[src/rtl/decode_ctrl_pkg.sv]
// decode_ctrl_pkg: FSM state encoding, ALU/multiply command codes and flag-write codes
package decode_ctrl_pkg;
    typedef enum logic [3:0] {
        FETCH, DECODE, MEMADR, MEMRD, MEMWB, MEMWR, EXECR, EXECI,
        ALUWB, BRANCH, MULX, MULWB_LO, MULWB_HI
    } state_t;
    localparam logic [2:0] ALU_ADD  = 3'b000;
    localparam logic [2:0] ALU_SUB  = 3'b001;
    localparam logic [2:0] ALU_AND  = 3'b010;
    localparam logic [2:0] ALU_ORR  = 3'b011;
    localparam logic [2:0] ALU_MUL  = 3'b111;
    localparam logic [2:0] ALU_SMUL = 3'b110;
    localparam logic [2:0] ALU_UMUL = 3'b101;
    localparam logic [3:0] CMD_ADD  = 4'b0100;
    localparam logic [3:0] CMD_SUB  = 4'b0010;
    localparam logic [3:0] CMD_AND  = 4'b0000;
    localparam logic [3:0] CMD_ORR  = 4'b1100;
    localparam logic [3:0] CMD_MUL  = 4'b1001;
    localparam logic [3:0] CMD_SMUL = 4'b1101;
    localparam logic [3:0] CMD_UMUL = 4'b1111;
    localparam logic [1:0] FLAGW_NONE = 2'b00;
    localparam logic [1:0] FLAGW_NZ   = 2'b10;
    localparam logic [1:0] FLAGW_ALL  = 2'b11;
    function automatic logic is_mul(input logic [3:0] cmd);
        return cmd == CMD_MUL || cmd == CMD_SMUL || cmd == CMD_UMUL;
    endfunction
    function automatic logic [2:0] alu_dec(input logic [3:0] cmd);
        case (cmd)
            CMD_SUB:  return ALU_SUB;
            CMD_AND:  return ALU_AND;
            CMD_ORR:  return ALU_ORR;
            CMD_MUL:  return ALU_MUL;
            CMD_SMUL: return ALU_SMUL;
            CMD_UMUL: return ALU_UMUL;
            default:  return ALU_ADD;
        endcase
    endfunction
    function automatic logic [1:0] flag_dec(input logic [3:0] cmd, input logic s);
        return !s ? FLAGW_NONE :
               (cmd == CMD_ADD || cmd == CMD_SUB) ? FLAGW_ALL :
               (cmd == CMD_AND || cmd == CMD_ORR || is_mul(cmd)) ? FLAGW_NZ : FLAGW_NONE;
    endfunction
endpackage

[src/rtl/decode_ctrl_mul_lat_counter.sv]
// mul_lat_counter: loadable down-counter with zero flag timing multiply execution
module mul_lat_counter #(
    parameter int W = 3
) (
    input  logic         clk,
    input  logic         reset,
    input  logic         load,
    input  logic         dec,
    input  logic [W-1:0] value,
    output logic         zero
);
    logic [W-1:0] cnt;
    always_ff @(posedge clk or negedge reset)
        if (!reset) cnt <= '0;
        else if (load) cnt <= value;
        else if (dec && cnt != '0) cnt <= cnt - 1'b1;
    assign zero = cnt == '0;
endmodule

[src/rtl/decode_ctrl.sv]
// decode_ctrl: multicycle instruction-decode FSM with multi-cycle multiply.
// DECODE_CTRL_LONGMUL_EN adds a second (RdHi) write-back for SMUL/UMUL.
module decode_ctrl
    import decode_ctrl_pkg::*;
#(
    parameter int MUL_LAT = 4
) (
    input  logic       clk,
    input  logic       reset,
    input  logic [1:0] Op,
    input  logic [5:0] Funct,
    input  logic [3:0] Rd,
    input  logic       MemReady,
    output logic [1:0] FlagW,
    output logic       PCS,
    output logic       NextPC,
    output logic       RegW,
    output logic       MemW,
    output logic       IRWrite,
    output logic       AdrSrc,
    output logic [1:0] ResultSrc,
    output logic       ALUSrcA,
    output logic [1:0] ALUSrcB,
    output logic [1:0] ImmSrc,
    output logic [1:0] RegSrc,
    output logic [2:0] ALUControl,
    output logic       WrHi,
    output logic       Busy
);
    localparam int CW = $clog2(MUL_LAT) + 1;
    if (MUL_LAT < 1 || MUL_LAT > 16) begin : g_bad_lat
        $error("decode_ctrl: MUL_LAT must be in 1..16");
    end
    state_t state, next;
    logic [3:0] cmd;
    logic cnt_zero, ir_w, reg_w, mem_w, busy, branch, alu_st, flag_st;
    assign cmd = Funct[4:1];
    always_ff @(posedge clk or negedge reset)
        if (!reset) state <= FETCH;
        else state <= next;
    always_comb begin
        next = FETCH;
        case (state)
            FETCH:    next = MemReady ? DECODE : FETCH;
            DECODE:   next = Op == 2'b01 ? MEMADR : Op == 2'b10 ? BRANCH : Op == 2'b11 ? FETCH :
                             Funct[5] ? EXECI : is_mul(cmd) ? MULX : EXECR;
            MEMADR:   next = Funct[0] ? MEMRD : MEMWR;
            MEMRD:    next = MemReady ? MEMWB : MEMRD;
            MEMWR:    next = MemReady ? FETCH : MEMWR;
            EXECR:    next = ALUWB;
            EXECI:    next = ALUWB;
            MULX:     next = cnt_zero ? MULWB_LO : MULX;
`ifdef DECODE_CTRL_LONGMUL_EN
            MULWB_LO: next = cmd == CMD_MUL ? FETCH : MULWB_HI;
`endif
            default:  next = FETCH;
        endcase
    end
    // Loaded on the DECODE->MULX edge so MULX lasts exactly MUL_LAT cycles
    mul_lat_counter #(.W(CW)) u_cnt (
        .clk   (clk),
        .reset (reset),
        .load  (state == DECODE && next == MULX),
        .dec   (state == MULX),
        .value (CW'(MUL_LAT - 1)),
        .zero  (cnt_zero)
    );
`ifdef DECODE_CTRL_LONGMUL_EN
    logic wr_hi;
    assign wr_hi = state == MULWB_HI;
    assign WrHi = reset & wr_hi;
`else
    assign WrHi = 1'b0;
`endif
    always_comb begin
        {AdrSrc, ResultSrc, ALUSrcA, ALUSrcB} = '0;
        {ir_w, reg_w, mem_w, busy, branch, alu_st, flag_st} = '0;
        case (state)
            FETCH:    begin ir_w = MemReady; ALUSrcA = 1'b1; ALUSrcB = 2'b10; ResultSrc = 2'b10; end
            DECODE:   begin ALUSrcA = 1'b1; ALUSrcB = 2'b10; ResultSrc = 2'b10; end
            MEMADR:   ALUSrcB = 2'b01;
            MEMRD:    AdrSrc = 1'b1;
            MEMWB:    begin ResultSrc = 2'b01; reg_w = 1'b1; end
            MEMWR:    begin AdrSrc = 1'b1; mem_w = 1'b1; end
            EXECR:    begin alu_st = 1'b1; flag_st = 1'b1; end
            EXECI:    begin ALUSrcB = 2'b01; alu_st = 1'b1; flag_st = 1'b1; end
            ALUWB:    reg_w = 1'b1;
            BRANCH:   begin ALUSrcB = 2'b01; ResultSrc = 2'b10; branch = 1'b1; end
            MULX:     begin alu_st = 1'b1; busy = 1'b1; end
            MULWB_LO: begin reg_w = 1'b1; alu_st = 1'b1; flag_st = 1'b1; end
            MULWB_HI: reg_w = 1'b1;
            default:  ;
        endcase
    end
    // Write/flag strobes are suppressed while reset is held, even in FETCH
    assign IRWrite    = reset & ir_w;
    assign NextPC     = reset & ir_w;
    assign RegW       = reset & reg_w;
    assign MemW       = reset & mem_w;
    assign Busy       = reset & busy;
    assign FlagW      = (reset & flag_st) ? flag_dec(cmd, Funct[0]) : FLAGW_NONE;
    assign ALUControl = alu_st ? alu_dec(cmd) : ALU_ADD;
    assign PCS        = ((Rd == 4'd15) & RegW) | (reset & branch);
    assign ImmSrc     = Op;
    assign RegSrc     = {Op == 2'b01, Op == 2'b10};
endmodule

[config.mk]
export PLATFORM = ihp-sg13g2
export DESIGN_NAME = decode_ctrl
export DESIGN_NICKNAME = d
export VERILOG_FILES = /design/src/rtl/decode_ctrl_pkg.sv /design/src/rtl/decode_ctrl_mul_lat_counter.sv /design/src/rtl/decode_ctrl.sv
export SDC_FILE = /design/constraint.sdc
export NUM_CORES = 1
export LEC_CHECK = 0
export BUFFER_PORTS_ARGS = -buffer_cell sg13g2_buf_2
export CAP_MARGIN = 20
export CORE_UTILIZATION = 30
export CTS_CLUSTER_SIZE = 5
export DETAILED_ROUTE_END_ITERATION = 8
export MAX_ROUTING_LAYER = Metal4
export PLACE_DENSITY = 0.62
export RECOVER_POWER = 100
export SYNTH_ARGS = -nofsm -noshare
export SYNTH_HDL_FRONTEND = slang
export SYNTH_SLANG_ARGS = --single-unit
[constraint.sdc]
create_clock -name clk -period 1.4 [get_ports clk]
set_input_delay 0.28 -clock clk [delete_from_list [all_inputs] [get_ports clk]]
set_output_delay 0.28 -clock clk [all_outputs]
set_load 0.01 [all_outputs]
==> results of run 1 <==
-- worst paths after layout --
path | slack [ns] | endpoint | startpoint
setup / recovery | 0.09 | FlagW[1] | state[2]$_DFF_PN0_
hold / removal | 0.28 | u_cnt.cnt[2]$_DFFE_PN0P_ | u_cnt.cnt[2]$_DFFE_PN0P_
setup reg to reg | 0.13 | u_cnt.cnt[1]$_DFFE_PN0P_ | state[1]$_DFF_PN0_
hold reg to reg | 0.28 | u_cnt.cnt[2]$_DFFE_PN0P_ | u_cnt.cnt[2]$_DFFE_PN0P_
max in group asynchronous | 0.81 | u_cnt.cnt[0]$_DFFE_PN0P_ | reset
min in group asynchronous | 0.57 | state[0]$_DFF_PN0_ | reset
-- layout by cell type, fill, tap and decap left out, types with 2 or more instances in the layout --
master,netlist,final
nor4_1,4,3
nor2_2,1,2
or2_1,6,6
buf_2,0,37
nand2b_1,5,5
dfrbpq_2,0,3
nand4_1,3,3
nor3_1,4,4
and2_1,3,3
a221oi_1,2,2
and3_1,2,2
buf_1,7,12
xnor2_1,3,3
a21oi_1,7,7
dfrbpq_1,7,4
nand3_1,5,5
nor2b_1,8,8
a21o_1,4,4
inv_1,7,7
nand2_1,5,5
and4_1,3,3
a22oi_1,2,2
o21ai_1,7,7
nor2_1,12,11
-- area by class of cell --
type                    count  area, sq um
multi-input cells          93          951
inverters                   7         39.9
repair buffers             47          410
clock inverters             1         5.44
flip-flops and latches      7          348
clock buffers               3         27.2
tie cells                   1         7.26
fillers                   330         2910
-- routing by layer --
layer / vias to the layer above / wire (um) / track usage [%]
Metal4: 0 / 37 / 0
Metal1: 488 / - / -
Metal2: 418 / 1750 / 12.1
Metal3: 12 / 1690 / 7.48
Metal5: - / 0 / -
-- logic make-up after synthesis --
group	count (synthesis)	synth area share [%]
AOI/OAI and AO/OA	22	15.7
xor gates and xnor gates	4	4.00
buffers and inverters	18	11.4
DFF	7	23.6
muxes	1	1.25
other	1	0.500
and+or+nand+nor	66	43.5
-- where the power goes --
group	internal [W]	switching [W]
Combinational	0.000330	0.000393
Sequential	0.000401	0.0000736
Clock	0.0000444	0.0000454
Total	0.000775	0.000512
-- through the flow --
step	worst slack [ns]	utilization, %	instance area [sq um]
CTS	0.0132	37.7	1770
global route	-0.0313	38.0	1790
detailed placement	0.0558	36.5	1720
floorplan	0.229	-	1450
global placement	0.123	36.5	1720
finish	0.0923	38.0	1790
-- sequential cells by signal, summed over array words and instances (netlist names) --
signal / count
state: 4
u_cnt.cnt: 3
-- timing repair --
item | 4_1_cts | 5_1_grt
setup endpoints to repair | 1 | 5
setup buffers | 1 | 1
pin swaps | 1 | 2
gates resized for setup | 2 | 5
-- worst register-to-register path, stage delays in order, from the launching register on --
cell      delay, ns
dfrbpq_1       0.25
buf_2          0.15
or2_1          0.12
nand3_1        0.05
nand2b_1       0.08
a221oi_1       0.24
buf_1          0.14
a21oi_1        0.07
nor2b_1        0.06
==> flow_summary.ini, run 1 <==
[run_status]
status = finished, final reports clean

[setup_path]
cp_max_fo = 6
startpoint_type = flop
r2r.worst_path.cells = 8
worstPathArrival_ns = 1.03
path_cells = inv_2 > nor2_2 > a21o_1 > nand4_1 > buf_1 > nor2b_1 > buf_2
cp_slowest_cell = dfrbpq_2
max_stage_delay_ns = 0.22
crit_type = flop to output port
cp-end-kind = output port
path_depth = 7
cpLargestDelayFamily = simple AND/OR/NAND/NOR gates
cp.buffers_inverters = 3
required_ns = 1.12

[place]
gp_congestion = 0.703
dp_hpwl_um = 2950
io_buffers = 35
placedCellCount = 153

[synth]
ys_warn_count = 1
synth_cell_type_count = 32
syn_area_sq_mm = 0.00145
synth_ff_type = dfrbpq_1
yosysTopAreaCell = dfrbpq_1
yosysTopAreaCellShare_pct = 23.6
ys_seq_area_share_pct = 23.6
ys_ff_latch = 7
synthTopCellsByCount = nor2_1 (12), nor2b_1 (8)
synth.area.top_cells = dfrbpq_1 (24%), nor2_1 (6.0%), nor2b_1 (5.0%)
syn-mean-instance-area_sq_um = 12.2
yosysMostFrequentCell = nor2_1
syn-num-nets = 134
synth_cells = 119

[pwr]
p_leak_nw = 187
irDropWorstVdd_v = 0.00380
p_per_area_mw_per_mm2 = 719
total_power_w = 0.00129

[clocking]
clockRootBuffer = buf_2
numCtsBuffers = 3
cts_tree = done
h-tree-depth = 1
cts_hold_buf = 0
insertion_delay_ns = 0.15
path_clk_slew_ns = 0.05
clock_path_buffers = 2
cts.sinks = 7

[sta]
drv_fanout = 0
finalSetupViolations = 0
finalClockSkew_ns = 0.00363
post-route-period-util_pct = 93.4
rsz0062_at_grt = true
fin_tns_setup_ns = 0
final_hold_viol_count = 0
min_period_ns = 1.31
hold_slack_ns = 0.284
max_freq_mhz = 765
slew_viol_final = 0
worst_pin_slew_ns = 0.233
slew_headroom_pct = 90.7

[grt]
grt_max_degree = 9
antenna_found_initial = 0
grt_pass1_vias = 997
track_usage_pct = 6.64
grt_pass1_wl_um = 5930
globalRouteOverflowTotal = 0

[layout]
finalNetCount = 175
instances_no_fill = 159
n_antenna_cell = 0
drive_above_1_share_pct = 30.2
area_delta_synth_final_pct = 23.3

[detailed_routing]
wl_per_cell_um = 21.9
vias_per_cell = 5.77
wirelength_um = 3480
ant_nets = 0
num_vias = 918
drc = 0
drtIter0Drc = 41
dr.pass1.iters = 6

[floorplanning]
pin_count = 37
tap_cells = 0
rows = 18
die_y_um = 105
dieArea_sq_mm = 0.0109
coreArea_sq_mm = 0.00470
initial_core_util_pct = 30.9
die_x_um = 105

[job]
drv_cap = 0

[worst_hold_path]
holdPathStages = 2
hold_path_class = flop to flop
No activity file was read; power rests on OpenSTA's default activity.
==> run 2: changes to the inputs <==
--- a/config.mk
+++ b/config.mk
@@ -5,7 +5,7 @@
 export SDC_FILE = /design/constraint.sdc
 export NUM_CORES = 1
 export LEC_CHECK = 0
-export BUFFER_PORTS_ARGS = -buffer_cell sg13g2_buf_2
+export BUFFER_PORTS_ARGS = -buffer_cell sg13g2_buf_4
 export CAP_MARGIN = 20
 export CORE_UTILIZATION = 30
 export CTS_CLUSTER_SIZE = 5
@@ -13,6 +13,7 @@
 export MAX_ROUTING_LAYER = Metal4
 export PLACE_DENSITY = 0.62
 export RECOVER_POWER = 100
+export SETUP_SLACK_MARGIN = 0.5
 export SYNTH_ARGS = -nofsm -noshare
 export SYNTH_HDL_FRONTEND = slang
 export SYNTH_SLANG_ARGS = --single-unit
==> run 2 against run 1 <==
Effect of this change:
- critical path depth decreased by 1
- power increased by 48%
- combinational power increased by 85%
- via count increased by 17%
- register-to-register slack got worse by 0.07 ns
- critical endpoint is now FlagW[0]
==> flow_summary.ini, run 2 (synthesis gave the netlist of run 1 again) <==
[run_status]
status = finished, final reports clean

[grt]
grt_pass1_vias = 1029
grt_pass1_wl_um = 6290
globalRouteOverflowTotal = 0
antenna_found_initial = 0
track_usage_pct = 7.06
grt_max_degree = 9

[place]
placedCellCount = 153
io_buffers = 35
placedInstanceArea_sq_mm = 0.00195
gp_congestion = 0.717
dp_hpwl_um = 2970

[layout]
final_common_cell = buf_1
top_regs = state: 4 flops, u_cnt.cnt: 3 flops
final_cell_mix = buf_1 (30), buf_4 (24), buf_8 (13)
instances_no_fill = 190
finalNetCount = 206
area_delta_synth_final_pct = 73.6
multi_input_area_sq_mm = 0.00106
drive_above_1_share_pct = 42.1
largest_register_ffs = 4
nFillCells = 272
ff_latch_area_sq_um = 350
regMostFlops = state
n_antenna_cell = 0
design_area_sq_mm = 0.00252

[sta]
slew_viol_final = 0
worst_pin_slew_ns = 0.210
finalClockSkew_ns = 0.00300
final_hold_viol_count = 0
max_freq_mhz = 747
rsz0062_at_grt = true
finalSetupViolations = 0
post-route-period-util_pct = 95.6
drv_fanout = 0
min_period_ns = 1.34
slew_headroom_pct = 91.6

[clocking]
cts.sinks = 7
clock_path_buffers = 2
h-tree-depth = 1
clockRootBuffer = buf_2
insertion_delay_ns = 0.15
numCtsBuffers = 3
cts_tree = done
path_clk_slew_ns = 0.05
cts_hold_buf = 0

[floorplanning]
die_y_um = 105
pin_count = 37
rows = 18
dieArea_sq_mm = 0.0109
coreArea_sq_mm = 0.00470
tap_cells = 0
die_x_um = 105
initial_core_util_pct = 30.9

[pwr]
p_leak_nw = 159
p_per_area_mw_per_mm2 = 754
total_power_w = 0.00190
irDropWorstVdd_v = 0.00692

[setup_path]
required_ns = 1.12
crit_type = flop to output port
cp_max_fo = 3
startpoint_type = flop
cp-end-kind = output port
worstPathArrival_ns = 1.06

[detailed_routing]
ant_nets = 0
wl_per_cell_um = 23.1
num_vias = 1073
dr.pass1.iters = 4
drtIter0Drc = 90
vias_per_cell = 5.65
metal2_length_um = 2500
wl_metal4_um = 108
wirelength_um = 4390
drc = 0
wl_metal3_um = 1770

[worst_hold_path]
hold_path_class = flop to flop

[job]
drv_cap = 0
[run 2: report_power, final]
group	switching [W]	internal, W
registers	0.0000705	0.000403
logic	0.000593	0.000745
clock network	0.0000434	0.0000444
total	0.000707	0.00119
[run 2: worst max-delay path: stages (launching register included)]
cell and delay, ns:
dfrbpq_2 0.21, buf_8 0.08, nor2_2 0.05, a21o_1 0.10, nand4_1 0.16, nor4_2 0.18, buf_4 0.13
[run 2: layer usage]
metal / global-route usage, % / part of all wire (%)
Metal5: - / 0
Metal4: 0 / 2.5
Metal3: 7.21 / 40
Metal2: 13.9 / 57
[run 2: repair_timing]
item,CTS,global route
gates resized for setup,17,31
endpoints found under the setup margin,22,25
pin swaps,11,19
setup buffers,19,14
endpoints found under the hold margin,0,0
[run 2: worst paths after layout]
check | startpoint | end | slack (ns) | cells past startpoint
worst min-delay path | u_cnt.cnt[2]$_DFFE_PN0P_ | u_cnt.cnt[2]$_DFFE_PN0P_ | 0.29 | 2
worst min register to register | u_cnt.cnt[2]$_DFFE_PN0P_ | u_cnt.cnt[2]$_DFFE_PN0P_ | 0.29 | 2
min in group asynchronous | reset | state[0]$_DFF_PN0_ | 0.66 | 2
max in group asynchronous | reset | u_cnt.cnt[2]$_DFFE_PN0P_ | 0.72 | 2
worst max-delay path | state[2]$_DFF_PN0_ | FlagW[0] | 0.06 | 6
worst max register to register | state[2]$_DFF_PN0_ | u_cnt.cnt[1]$_DFFE_PN0P_ | 0.06 | 10
[run 2: layout make-up]
class,count,area share [%]
Tie cell,1,0.288
Sequential cell,7,13.9
Multi-Input combinational cell,93,42.0
Inverter,7,2.09
Clock inverter,1,0.216
Clock buffer,3,1.08
Timing Repair Buffer,78,40.5
[run 2: stage by stage]
stage	setup TNS (ns)	setup WS (ns)	hold slack (ns)	utilization (%)
6_report	0	0.0612	0.289	53.6
5_1_grt	-0.00992	-0.00992	0.298	53.6
4_1_cts	0	0.0983	0.285	46.8
3_5_place_dp	0	0.0245	0.261	41.5
3_3_place_gp	0	0.0869	0.273	41.5
2_1_floorplan	0	0.252	0.246	-
==> run 3: changes to the inputs <==
--- a/config.mk
+++ b/config.mk
@@ -10,7 +10,6 @@
 export CORE_UTILIZATION = 30
 export CTS_CLUSTER_SIZE = 5
 export DETAILED_ROUTE_END_ITERATION = 8
-export MAX_ROUTING_LAYER = Metal4
 export PLACE_DENSITY = 0.62
 export RECOVER_POWER = 100
 export SETUP_SLACK_MARGIN = 0.5
==> constraint.sdc (replaced) <==
create_clock -name clk -period 1.4 [get_ports clk]
set_input_delay 0.14 -clock clk [delete_from_list [all_inputs] [get_ports clk]]
set_output_delay 0.14 -clock clk [all_outputs]
set_load 0.01 [all_outputs]
==> run 3 against run 2 <==
Effect of this change:
- sequential power is 3% lower
- clock power fell by 0.7%
- critical path depth increased by 3
- via count is 1.7% lower
- maximum frequency up 7.3%
- highest routed layer unchanged
==> flow_summary.ini, run 3 (synthesis gave the netlist of run 1 again) <==
[clocking]
insertion_delay_ns = 0.15
clockRootBuffer = buf_2
cts.sinks = 7
h-tree-depth = 1
numCtsBuffers = 3
cts_tree = done
path_clk_slew_ns = 0.05
clock_path_buffers = 2

[worst_hold_path]
holdPathStages = 3
hold_path_class = input pin to flop
worstHoldStart = Op[0]
hold-path-endpoint = state[2]$_DFF_PN0_

[pwr]
p_leak_nw = 165
p_per_area_mw_per_mm2 = 747
irDropWorstVdd_v = 0.00509

[layout]
drive_above_1_share_pct = 28.4
top_regs = state: 4 flops, u_cnt.cnt: 3 flops
final_common_cell = buf_1
regMostFlops = state
largest_register_ffs = 4
final_cell_mix = buf_1 (30), buf_4 (21), nor2_1 (10)
area_delta_synth_final_pct = 56.5
n_antenna_cell = 0
finalNetCount = 199

[grt]
grt_pass1_vias = 1071
antenna_found_initial = 0
track_usage_pct = 5.38
grt_max_degree = 9
grt_pass1_wl_um = 6550
globalRouteOverflowTotal = 0

[setup_path]
r2r_start = state[2]$_DFF_PN0_
required_ns = 1.44
crit_type = flop to flop
reg2reg_slack_ns = 0.15
cp_max_fo = 5
r2r.worst_path.cells = 9
worstPathArrival_ns = 1.29
startpoint_type = flop
r2r-end = u_cnt.cnt[1]$_DFFE_PN0P_
cp-end-kind = flop
startpoint = state[2]$_DFF_PN0_

[floorplanning]
pin_count = 37
die_y_um = 105
dieArea_sq_mm = 0.0109
die_x_um = 105
tap_cells = 0
rows = 18
initial_core_util_pct = 30.9
coreArea_sq_mm = 0.00470

[detailed_routing]
dr.pass1.iters = 4
wirelength_um = 4110
wl_per_cell_um = 22.4
drc = 0
num_vias = 1055
drtIter0Drc = 77
vias_per_cell = 5.77
ant_nets = 0

[place]
dp_hpwl_um = 3010
gp_congestion = 0.547
io_buffers = 35

[sta]
slew_viol_final = 0
final_hold_viol_count = 0
slew_headroom_pct = 91.4
max_freq_mhz = 801
finalSetupViolations = 0
finalClockSkew_ns = 0.00501
drv_fanout = 0
fin_tns_setup_ns = 0
worst_pin_slew_ns = 0.216
post-route-period-util_pct = 89.1
rsz0062_at_grt = true
hold_slack_ns = 0.222
min_period_ns = 1.25

[run_status]
status = finished, final reports clean

[job]
drv_cap = 0
run 3: cell types whose count changed in the layout (fill, tap and decap cells not counted), moves of 3 or more:
| cell | delta |
|---|---|
| buf_8 | -6 |
| nor2_1 | +5 |
| nor2_2 | -5 |
| a21oi_1 | +3 |
| a21oi_2 | -3 |
| buf_2 | -3 |
| buf_4 | -3 |
| dlygate4sd1_1 | +3 |
| dlygate4sd2_1 | +3 |
run 3: through the flow:
| stage | instance area, sq um | worst slack [ns] | utilization (%) | power [W] | std cells |
|---|---|---|---|---|---|
| floorplan | 1480 | 0.319 | - | 0.000996 | 119 |
| global placement | 1940 | 0.182 | 41.2 | 0.00126 | 153 |
| detailed placement | 1940 | 0.145 | 41.2 | 0.00128 | 153 |
| CTS | 2280 | 0.165 | 48.5 | 0.00168 | 179 |
| global route | 2270 | 0.0541 | 48.3 | 0.00181 | 183 |
| finish | 2270 | 0.152 | 48.3 | 0.00170 | 183 |
run 3: where the power goes:
part / internal [W] / switching [W]
Combinational: 0.000618 / 0.000532
Sequential: 0.000401 / 0.0000588
Clock: 0.0000443 / 0.0000428
run 3: cell type report:
cell class              count  area (sq um)
repair buffers             71           849
clock buffers               3          27.2
fillers                   298          2430
inverters                   7          39.9
multi-input cells          93           994
flip-flops and latches      7           348
clock inverters             1          5.44
tie cells                   1          7.26
run 3: layer usage:
| layer | track usage (%) | vias up | wire length [um] |
|---|---|---|---|
| Metal2 | 13.9 | 482 | 2110 |
| Metal3 | 8.29 | 33 | 1860 |
| Metal5 | 0 | - | 0 |
| Metal4 | 0 | 0 | 138 |
| Metal1 | - | 540 | - |
run 3: how the worst max path moves through the flow:
stage,cells after the start,slack (ns),end
finish,9,0.15,u_cnt.cnt[1]$_DFFE_PN0P_
global route,9,0.05,u_cnt.cnt[1]$_DFFE_PN0P_
CTS,6,0.16,FlagW[0]
detailed placement,7,0.15,u_cnt.cnt[1]$_DFFE_PN0P_
global placement,7,0.18,u_cnt.cnt[1]$_DFFE_PN0P_
floorplan,7,0.32,u_cnt.cnt[1]$_DFFE_PN0P_
run 3: worst max-delay path: stages (launching register included):
cell and delay (ns):
dfrbpq_2 0.20, buf_2 0.09, buf_8 0.08, nand2b_2 0.12, nor2_1 0.12, a21oi_1 0.07
a221oi_1 0.14, buf_1 0.13, nand4_1 0.09, nor2b_1 0.09
run 3: what timing repair did:
action | 4_1_cts | 5_1_grt
setup endpoints to repair | 21 | 23
setup buffers | 22 | 4
pin swaps | 18 | 6
hold buffers | 0 | 0
gates resized for setup | 30 | 6
